[src/rtl/cmd_rcv.sv]
// cmd_rcv: 8N1 serial receiver that assembles three accepted bytes into one 24-bit command frame.
// Latency: cfg_data/frm_rdy update one clock after the stop-bit sample of the third byte.
// Backpressure: none; a frame arriving while frm_rdy is still set overwrites cfg_data and sets sticky frm_ovr.
// Optional: define CMD_RCV_TIMEOUT_EN to drop partial frames after TIMEOUT_CYC idle clocks.
module cmd_rcv #(
  parameter int BAUD_DIV    = 2604,
  parameter int TIMEOUT_CYC = 500000
) (
  input  logic        clk,
  input  logic        rst_n,
  input  logic        RX,
  input  logic        clr_rdy,
  output logic [23:0] cfg_data,
  output logic        frm_rdy,
  output logic        frm_ovr
);

  localparam int CW = 12;
  localparam logic [CW-1:0] BAUD_FULL = CW'(BAUD_DIV);
  localparam logic [CW-1:0] BAUD_HALF = CW'(BAUD_DIV / 2);

  // Reject parameter values the 12-bit baud counter cannot represent.
  if (BAUD_DIV < 16 || BAUD_DIV > 4095 || TIMEOUT_CYC < 1) begin : g_bad_param
    $error("cmd_rcv: BAUD_DIV must be 16..4095 and TIMEOUT_CYC positive");
  end

  typedef enum logic [1:0] {S_IDLE, S_START, S_DATA, S_STOP} state_t;

  logic          rx_meta_q, rx_sync_q, rx_prev_q;
  state_t        state_q, state_d;
  logic [CW-1:0] cnt_q, cnt_d;
  logic [2:0]    bit_cnt_q, bit_cnt_d;
  logic [7:0]    shr_q, shr_d;
  logic [1:0]    byte_cnt_q, byte_cnt_d;
  logic [23:0]   asm_q, asm_d;
  logic          done_q, done_d;
  logic [23:0]   cfg_q, cfg_d;
  logic          rdy_q, rdy_d;
  logic          ovr_q, ovr_d;
  logic          fall;
  logic          tick;

  // A counter value of 1 marks the last clock of the current interval, so a
  // reload of N gives an exact N-clock period with no doubled or skipped sample.
  assign fall = rx_prev_q & ~rx_sync_q;
  assign tick = (cnt_q == CW'(1));

`ifdef CMD_RCV_TIMEOUT_EN
  logic [31:0] idle_q, idle_d;
  logic        timeout_hit;

  assign timeout_hit = (idle_q == 32'(TIMEOUT_CYC));

  // Idle counter runs only while a partial frame waits in IDLE; any start edge restarts it.
  always_comb begin
    idle_d = idle_q;
    if (state_q != S_IDLE || byte_cnt_q == 2'd0 || fall) begin
      idle_d = '0;
    end else if (!timeout_hit) begin
      idle_d = idle_q + 32'd1;
    end
  end

  // Idle counter register.
  always_ff @(posedge clk or negedge rst_n) begin
    if (!rst_n) begin
      idle_q <= '0;
    end else begin
      idle_q <= idle_d;
    end
  end
`endif

  // Two-flop synchronizer plus one history flop for start-edge detection; idle level is 1.
  always_ff @(posedge clk or negedge rst_n) begin
    if (!rst_n) begin
      rx_meta_q <= 1'b1;
      rx_sync_q <= 1'b1;
      rx_prev_q <= 1'b1;
    end else begin
      rx_meta_q <= RX;
      rx_sync_q <= rx_meta_q;
      rx_prev_q <= rx_sync_q;
    end
  end

  // Receiver next-state: bit timing, byte shifting and frame assembly.
  always_comb begin
    state_d    = state_q;
    cnt_d      = cnt_q;
    bit_cnt_d  = bit_cnt_q;
    shr_d      = shr_q;
    byte_cnt_d = byte_cnt_q;
    asm_d      = asm_q;
    done_d     = 1'b0;
    case (state_q)
      S_IDLE: begin
        if (fall) begin
          state_d = S_START;
          cnt_d   = BAUD_HALF;
        end
`ifdef CMD_RCV_TIMEOUT_EN
        else if (timeout_hit) begin
          byte_cnt_d = 2'd0;
        end
`endif
      end
      S_START: begin
        if (tick) begin
          if (rx_sync_q) begin
            state_d = S_IDLE;
            cnt_d   = '0;
          end else begin
            state_d   = S_DATA;
            cnt_d     = BAUD_FULL;
            bit_cnt_d = 3'd0;
          end
        end else begin
          cnt_d = cnt_q - CW'(1);
        end
      end
      S_DATA: begin
        if (tick) begin
          shr_d     = {rx_sync_q, shr_q[7:1]};
          cnt_d     = BAUD_FULL;
          bit_cnt_d = bit_cnt_q + 3'd1;
          if (bit_cnt_q == 3'd7) begin
            state_d = S_STOP;
          end
        end else begin
          cnt_d = cnt_q - CW'(1);
        end
      end
      S_STOP: begin
        if (tick) begin
          state_d = S_IDLE;
          cnt_d   = '0;
          if (rx_sync_q) begin
            case (byte_cnt_q)
              2'd0: begin
                asm_d[23:16] = shr_q;
                byte_cnt_d   = 2'd1;
              end
              2'd1: begin
                asm_d[15:8] = shr_q;
                byte_cnt_d  = 2'd2;
              end
              default: begin
                asm_d[7:0] = shr_q;
                byte_cnt_d = 2'd0;
                done_d     = 1'b1;
              end
            endcase
          end else begin
            // Framing error: the whole partial frame is abandoned.
            byte_cnt_d = 2'd0;
          end
        end else begin
          cnt_d = cnt_q - CW'(1);
        end
      end
      default: begin
        state_d = S_IDLE;
        cnt_d   = '0;
      end
    endcase
  end

  // Receiver state registers.
  always_ff @(posedge clk or negedge rst_n) begin
    if (!rst_n) begin
      state_q    <= S_IDLE;
      cnt_q      <= '0;
      bit_cnt_q  <= '0;
      shr_q      <= '0;
      byte_cnt_q <= '0;
      asm_q      <= '0;
      done_q     <= 1'b0;
    end else begin
      state_q    <= state_d;
      cnt_q      <= cnt_d;
      bit_cnt_q  <= bit_cnt_d;
      shr_q      <= shr_d;
      byte_cnt_q <= byte_cnt_d;
      asm_q      <= asm_d;
      done_q     <= done_d;
    end
  end

  // Output frame handoff: completion sets ready (winning over a clear) and flags overruns.
  always_comb begin
    cfg_d = cfg_q;
    rdy_d = rdy_q;
    ovr_d = ovr_q;
    if (clr_rdy) begin
      rdy_d = 1'b0;
    end
    if (done_q) begin
      cfg_d = asm_q;
      rdy_d = 1'b1;
      if (rdy_q && !clr_rdy) begin
        ovr_d = 1'b1;
      end
    end
  end

  // Output registers.
  always_ff @(posedge clk or negedge rst_n) begin
    if (!rst_n) begin
      cfg_q <= '0;
      rdy_q <= 1'b0;
      ovr_q <= 1'b0;
    end else begin
      cfg_q <= cfg_d;
      rdy_q <= rdy_d;
      ovr_q <= ovr_d;
    end
  end

  assign cfg_data = cfg_q;
  assign frm_rdy  = rdy_q;
  assign frm_ovr  = ovr_q;

endmodule

[config.mk]
export PLATFORM = ihp-sg13g2
export DESIGN_NAME = cmd_rcv
export DESIGN_NICKNAME = d
export VERILOG_FILES = /design/src/rtl/cmd_rcv.sv
export SDC_FILE = /design/constraint.sdc
export NUM_CORES = 1
export LEC_CHECK = 0
export BUFFER_PORTS_ARGS = -buffer_cell sg13g2_buf_2
export CAP_MARGIN = 20
export CORE_MARGIN = 20
export CORE_UTILIZATION = 40
export CTS_CLUSTER_DIAMETER = 30
export DETAILED_ROUTE_END_ITERATION = 7
export GPL_ROUTABILITY_DRIVEN = 0
export SLEW_MARGIN = 30
export SYNTH_ARGS = -nofsm -noshare
export SYNTH_HDL_FRONTEND = slang
export SYNTH_SLANG_ARGS = --single-unit
[constraint.sdc]
create_clock -name clk -period 1.26 [get_ports clk]
set_input_delay 0 -clock clk [delete_from_list [all_inputs] [get_ports clk]]
set_output_delay 0 -clock clk [all_outputs]
set_load 0.005 [all_outputs]
==> results.json, run 1 <==
{
  "cts_num_sinks": 81,
  "route.final.wire_length_um": 9058,
  "via_count": 2189,
  "yosys.area.top_type": "dfrbpq_1",
  "routed_wire_length_per_instance_um": 25.23,
  "vias_per_cell": 6.097,
  "finalNetCount": 350,
  "hold_viol": 0,
  "yosys.area.top_type_share_pct": 64.42,
  "yosys_warnings": 1,
  "critical_path_required_ps": 1470,
  "row_count": 32,
  "worstSetupStartpoint": "cnt_q[10]$_DFFE_PN0P_",
  "critPathCaptureType": "flip-flop",
  "overflow": 0,
  "clk-insertion-delay-late_ps": 330,
  "post_synth_inst_count": 258,
  "dominant_cell_by_count_in_the_synthesized_netlist": "dfrbpq_1",
  "postSynthRegisterBits": 81,
  "clock_tree.root_cell": "buf_4",
  "critPathMaxFanout": 6,
  "critical_path.startpoint_type": "flip-flop",
  "critPathKind": "flip-flop to flip-flop",
  "tritoncts_clock_tree": "built",
  "violations_in_the_final_reports": "max-fanout violations",
  "synth.lib_cells_used.distinct": 31,
  "netSwitchingPower_w": 0.001117,
  "critical_path.reg2reg.endpoint": "asm_q[21]$_DFFE_PN0P_",
  "clock_power_share_pct": 27.9,
  "worst-r2r-cell-count": 7,
  "first_global_vias": 2302,
  "share_seq_of_total_power_pct": 63.3,
  "detail_route.first_pass.iterations": 4,
  "netlist_area_um2": 6160,
  "layout-area-overhead-vs-synth_pct": 17.58,
  "postSynth.topFlopCell": "dfrbpq_1",
  "run_status": "finished, violations left",
  "diodes": 0,
  "postSynthNetCount": 262,
  "finalCriticalPeriod_ps": 1176,
  "cts_made_buffers": 17,
  "power_report.internal_total_w": 0.004930,
  "grt.total_usage_pct": 4.834,
  "worstPathArrival_ps": 1390,
  "io_buffers": 29,
  "yosys-top-cells-area": "dfrbpq_1, mux2_1, nand3_1",
  "area_of_the_core_region_um2": 14980,
  "cap_violations": 0,
  "number_of_setup_violations_in_the_final_report": 0,
  "hold_crit_path_type": "primary input to flip-flop",
  "multi_input_area_um2": 2038,
  "initial_utilization_pct": 41.12,
  "final_layout_worst_hold_slack_ps": 136.9,
  "floorplan.die_area_um2": 26930,
  "final-max-slew-violation-count": 0,
  "ys_seq_area_share_pct": 64.42,
  "regToRegSetupSlack_ps": 80,
  "io_pins": 30,
  "power-per-cell-area_nw_per_um2": 834.9,
  "clk_pin_slew_ps": 40,
  "detailed_place_hpwl_um": 6547,
  "sw_share_pct": 18.47,
  "antenna_found_initial": 0,
  "first_pass_grt_wire_length_um": 14480,
  "final.period_utilization_pct": 93.33,
  "clk_path_buf_depth": 2,
  "fanout_violations": 1,
  "timing.rr.start": "cnt_q[10]$_DFFE_PN0P_",
  "tapCellCount": 0,
  "synthesis.area_per_instance_um2": 23.88,
  "die-width_um": 164.1,
  "max_freq_mhz": 850.4,
  "critPathCapture": "asm_q[21]$_DFFE_PN0P_",
  "leakagePower_nw": 525.0,
  "grt_start_max_net_pins": 17,
  "detailedPlace.worstSlack_ps": 43.76,
  "final.setup.worst_slack_ps": 84.10,
  "fraction_of_layout_cells_with_a_size_suffix_above_1_pct": 16.99,
  "post_synth_most_frequent_cells": "dfrbpq_1, mux2_1, nand3_1",
  "measured_slew_at_the_worst_slew_check_pin_ps": 272.1,
  "drc_errors": 0,
  "vdd.ir_drop.worst_mv": 9.692,
  "layout.filler_cells": 849,
  "htree_num_levels": 4,
  "final_antenna_net_count": 0,
  "skew_ps": 7.517,
  "setup_total_negative_slack_ps": 0,
  "comb_power_share_pct": 8.7,
  "die_h_um": 164.1,
  "timing.slew.headroom_pct": 89.15,
  "initialDrtViolationCount": 79,
  "regArea_um2": 3968
}
==> layout make-up <==
type / count / area share, %
sequential: 81 / 54.78
multi-input combinational: 154 / 28.13
timing repair buffer: 80 / 9.644
clock buffer: 17 / 5.411
clock inverter: 15 / 1.127
inverter: 12 / 0.9018
==> registers in the layout, indices dropped and copies added, names as in the netlist, 2 cells and up <==
name        flops
bit_cnt_q       3
state_q         2
cfg_data       24
cnt_q          12
shr_q           8
byte_cnt_q      2
asm_q          24
==> per-layer routing <==
metal	track usage [%]	wire length (µm)
Metal5	0	0
Metal4	0	148
Metal3	7.664	4137
Metal2	12.19	4772
==> timing repair <==
action	4_1_cts	5_1_grt
hold buffers	3	0
setup endpoints to repair	0	29
gates resized for setup	0	2
endpoints found under the hold margin	6	0
setup buffers	0	6
==> through the flow <==
stage | power [W] | instances | utilization [%] | area, µm²
floorplan | 0.004199 | 258 | - | 6160
global placement | 0.004356 | 318 | 44.48 | 6662
detailed placement | 0.004375 | 318 | 44.48 | 6662
CTS | 0.006073 | 353 | 47.97 | 7185
global route | 0.006264 | 359 | 48.35 | 7243
finish | 0.006047 | 359 | 48.35 | 7243
==> power groups by stage <==
stage / registers [W] / clock network [W] / logic [W]
final: 0.00383 / 0.00169 / 0.000529
after global routing: 0.00385 / 0.00182 / 0.000597
after CTS: 0.00383 / 0.00173 / 0.000519
after detailed placement: 0.00386 / 0 / 0.000510
after global placement: 0.00386 / 0 / 0.000496
after floorplan: 0.00384 / 0 / 0.000357
==> how the worst min path moves through the flow <==
stage / from / to / slack, ps / depth (start not counted)
floorplan: RX / rx_meta_q$_DFF_PN1_ / 50 / 1
global placement: RX / rx_meta_q$_DFF_PN1_ / 110 / 2
detailed placement: RX / rx_meta_q$_DFF_PN1_ / 120 / 2
CTS: RX / rx_meta_q$_DFF_PN1_ / 120 / 3
global route: RX / rx_meta_q$_DFF_PN1_ / 110 / 3
finish: RX / rx_meta_q$_DFF_PN1_ / 140 / 3
==> cell families (layout without fill, tap and decap cells) <==
kind of cell | after synthesis | count (layout) | share of synthesized area [%]
compound gates | 22 | 22 | 3.564
xor+xnor | 1 | 1 | 0.2356
buf+inv | 23 | 124 | 2.504
flops | 81 | 81 | 64.42
mux | 60 | 60 | 17.67
simple gates | 71 | 71 | 11.61
==> cell usage in the layout (no fill, tap or decap) <==
master / instances
dfrbpq_1: 81
buf_4: 3
and3_1: 1
or3_1: 2
nand3b_1: 1
nor3_1: 2
and4_1: 1
nor4_2: 2
a21oi_1: 5
xnor2_1: 1
nor2b_1: 2
mux2_1: 60
nor3_2: 3
a21o_1: 4
nand2_1: 12
nor2_1: 7
buf_1: 41
dlygate4sd3_1: 3
and2_1: 1
nor4_1: 5
or4_1: 1
buf_2: 33
a221oi_1: 1
inv_1: 27
nor2_2: 1
nand2_2: 1
nand4_1: 9
nand2b_1: 4
or2_1: 2
o21ai_1: 12
buf_8: 17
nor2b_2: 1
nand3_1: 13
==> worst max-delay path, cell delays in order (launching register included) <==
cell      delay, ps
dfrbpq_1        200
nor2_1          100
buf_1           110
and3_1          190
nand3_1         130
buf_1           100
buf_1           100
mux2_1          140
(Power assumes the default switching activity.)
==> run 2, diff against run 1 <==
--- a/config.mk
+++ b/config.mk
@@ -12,6 +12,7 @@
 export CTS_CLUSTER_DIAMETER = 30
 export DETAILED_ROUTE_END_ITERATION = 7
 export GPL_ROUTABILITY_DRIVEN = 0
+export RECOVER_POWER = 100
 export SLEW_MARGIN = 30
 export SYNTH_ARGS = -nofsm -noshare
 export SYNTH_HDL_FRONTEND = slang
==> results.json, run 2 (synthesized netlist as in run 1, its figures left out) <==
{
  "worst-r2r-cell-count": 7,
  "vias_per_cell": 6.103,
  "floorplan.die_area_um2": 26930,
  "overflow": 0,
  "final-max-slew-violation-count": 0,
  "detail_route.first_pass.iterations": 4,
  "critPathCaptureType": "flip-flop",
  "regToRegSetupSlack_ps": 80,
  "worst_path_most_repeated_cell": "buf_1",
  "final_antenna_net_count": 0,
  "placed_cell_area_um2": 6662,
  "final_common_cell": "dfrbpq_1",
  "wl_metal2_um": 4807,
  "initialDrtViolationCount": 78,
  "critPathMaxFanout": 6,
  "timing.slew.headroom_pct": 89.10,
  "layout.filler_cells": 863,
  "hold_viol": 0,
  "violations_in_the_final_reports": "max-fanout violations",
  "clk-insertion-delay-late_ps": 330,
  "drc_errors": 0,
  "layout-area-overhead-vs-synth_pct": 16.70,
  "via_count": 2191,
  "io_pins": 30,
  "worstHoldPathCells": 3,
  "skew_ps": 7.556,
  "die-width_um": 164.1,
  "power-per-cell-area_nw_per_um2": 841.3,
  "grt.total_usage_pct": 4.834,
  "first_global_vias": 2302,
  "fanout_violations": 1,
  "final_area_um2": 7189,
  "detailed_place_hpwl_um": 6547,
  "htree_num_levels": 4,
  "clock_tree.root_cell": "buf_4",
  "final.setup.worst_slack_ps": 84.32,
  "cp_slowest_stage_delay_ps": 200,
  "cp_cell_sequence": "nor2_1, buf_1, and3_1, nand3_1, buf_1, buf_1, mux2_1",
  "final.period_utilization_pct": 93.31,
  "diodes": 0,
  "clk_pin_slew_ps": 40,
  "detailedPlace.worstSlack_ps": 43.76,
  "io_buffers": 29,
  "holdCritStartpoint": "RX",
  "finalNetCount": 350,
  "hold-path-endpoint": "rx_meta_q$_DFF_PN1_",
  "run_status": "finished, violations left",
  "grt_start_max_net_pins": 17,
  "max_freq_mhz": 850.6,
  "cts_num_sinks": 81,
  "critical_path.startpoint_type": "flip-flop",
  "cap_violations": 0,
  "metal4RoutedLength_um": 98,
  "clk_path_buf_depth": 2,
  "critical_path.slowest_cell": "dfrbpq_1",
  "commonest_cells_after_routing_fill_and_taps_aside": "dfrbpq_1, buf_1, mux2_1",
  "finalCriticalPeriod_ps": 1176,
  "first_pass_grt_wire_length_um": 14480,
  "setup_total_negative_slack_ps": 0,
  "cts_made_buffers": 17,
  "leakagePower_nw": 523.6,
  "routed_wire_length_per_instance_um": 25.12,
  "area_of_the_core_region_um2": 14980,
  "fraction_of_layout_cells_with_a_size_suffix_above_1_pct": 8.635,
  "vdd.ir_drop.worst_mv": 11.59,
  "final_layout_worst_hold_slack_ps": 136.7,
  "critical_path_required_ps": 1470,
  "die_h_um": 164.1,
  "hold_crit_path_type": "primary input to flip-flop",
  "tritoncts_clock_tree": "built",
  "critPathKind": "flip-flop to flip-flop",
  "critical_path.reg2reg.endpoint": "asm_q[21]$_DFFE_PN0P_",
  "tapCellCount": 0,
  "worstPathArrival_ps": 1390,
  "timing.rr.start": "cnt_q[10]$_DFFE_PN0P_",
  "route.final.wire_length_um": 9018,
  "detailroute.wirelength.metal3_um": 4112,
  "number_of_setup_violations_in_the_final_report": 0,
  "antenna_found_initial": 0,
  "row_count": 32,
  "initial_utilization_pct": 41.12,
  "measured_slew_at_the_worst_slew_check_pin_ps": 273.4
}
## run 2: what timing repair did
item | 4_1_cts | 5_1_grt
setup buffers | 0 | 6
endpoints found under the hold margin | 6 | 0
gates resized for setup | 0 | 2
hold buffers | 3 | 0
endpoints found under the setup margin | 0 | 29
## run 2: final cells by class
| type | instances | area, µm² | share of cell area (%) |
|---|---|---|---|
| Inverter | 12 | 65.32 | 0.9086 |
| Sequential cell | 81 | 3968 | 55.20 |
| Clock buffer | 17 | 391.9 | 5.452 |
| Multi-Input combinational cell | 154 | 2038 | 28.34 |
| Clock inverter | 15 | 81.65 | 1.136 |
| Timing Repair Buffer | 80 | 644.1 | 8.960 |
## run 2: worst max path at each step
stage	startpoint	end	cells past startpoint	slack [ps]
6_report	cnt_q[10]$_DFFE_PN0P_	asm_q[21]$_DFFE_PN0P_	7	80
4_1_cts	cnt_q[10]$_DFFE_PN0P_	asm_q[3]$_DFFE_PN0P_	6	30
3_5_place_dp	cnt_q[0]$_DFFE_PN0P_	asm_q[14]$_DFFE_PN0P_	5	40
5_1_grt	cnt_q[10]$_DFFE_PN0P_	asm_q[21]$_DFFE_PN0P_	7	-6
3_3_place_gp	cnt_q[0]$_DFFE_PN0P_	asm_q[11]$_DFFE_PN0P_	5	80
2_1_floorplan	cnt_q[0]$_DFFE_PN0P_	asm_q[10]$_DFFE_PN0P_	5	10
## run 2: critical path: cells and delay by family (launching register included)
| family | cells | cell delay (ps) |
|---|---|---|
| multiplexers | 1 | 140 |
| flip-flops | 1 | 200 |
| AND/OR/NAND/NOR | 3 | 420 |
| buffers and inverters | 3 | 310 |
## run 2: report_power, final
part           switching [W]  internal, W
clock network       0.000697     0.000992
registers           0.000116      0.00371
logic               0.000306     0.000222
total                0.00112      0.00493
## run 2: metrics by stage
step | power, W | utilization (%) | std cells
2_1_floorplan | 0.004199 | - | 258
3_5_place_dp | 0.004375 | 44.48 | 318
3_3_place_gp | 0.004356 | 44.48 | 318
6_report | 0.006048 | 47.99 | 359
4_1_cts | 0.006073 | 47.97 | 353
5_1_grt | 0.006262 | 47.99 | 359
## run 2: layer usage
metal / track usage [%] / vias to the layer above / share of wire [%]
Metal1: - / 1179 / -
Metal3: 7.664 / 27 / 46
Metal2: 12.19 / 985 / 53
Metal4: 0 / 0 / 1.1
Metal5: 0 / - / 0
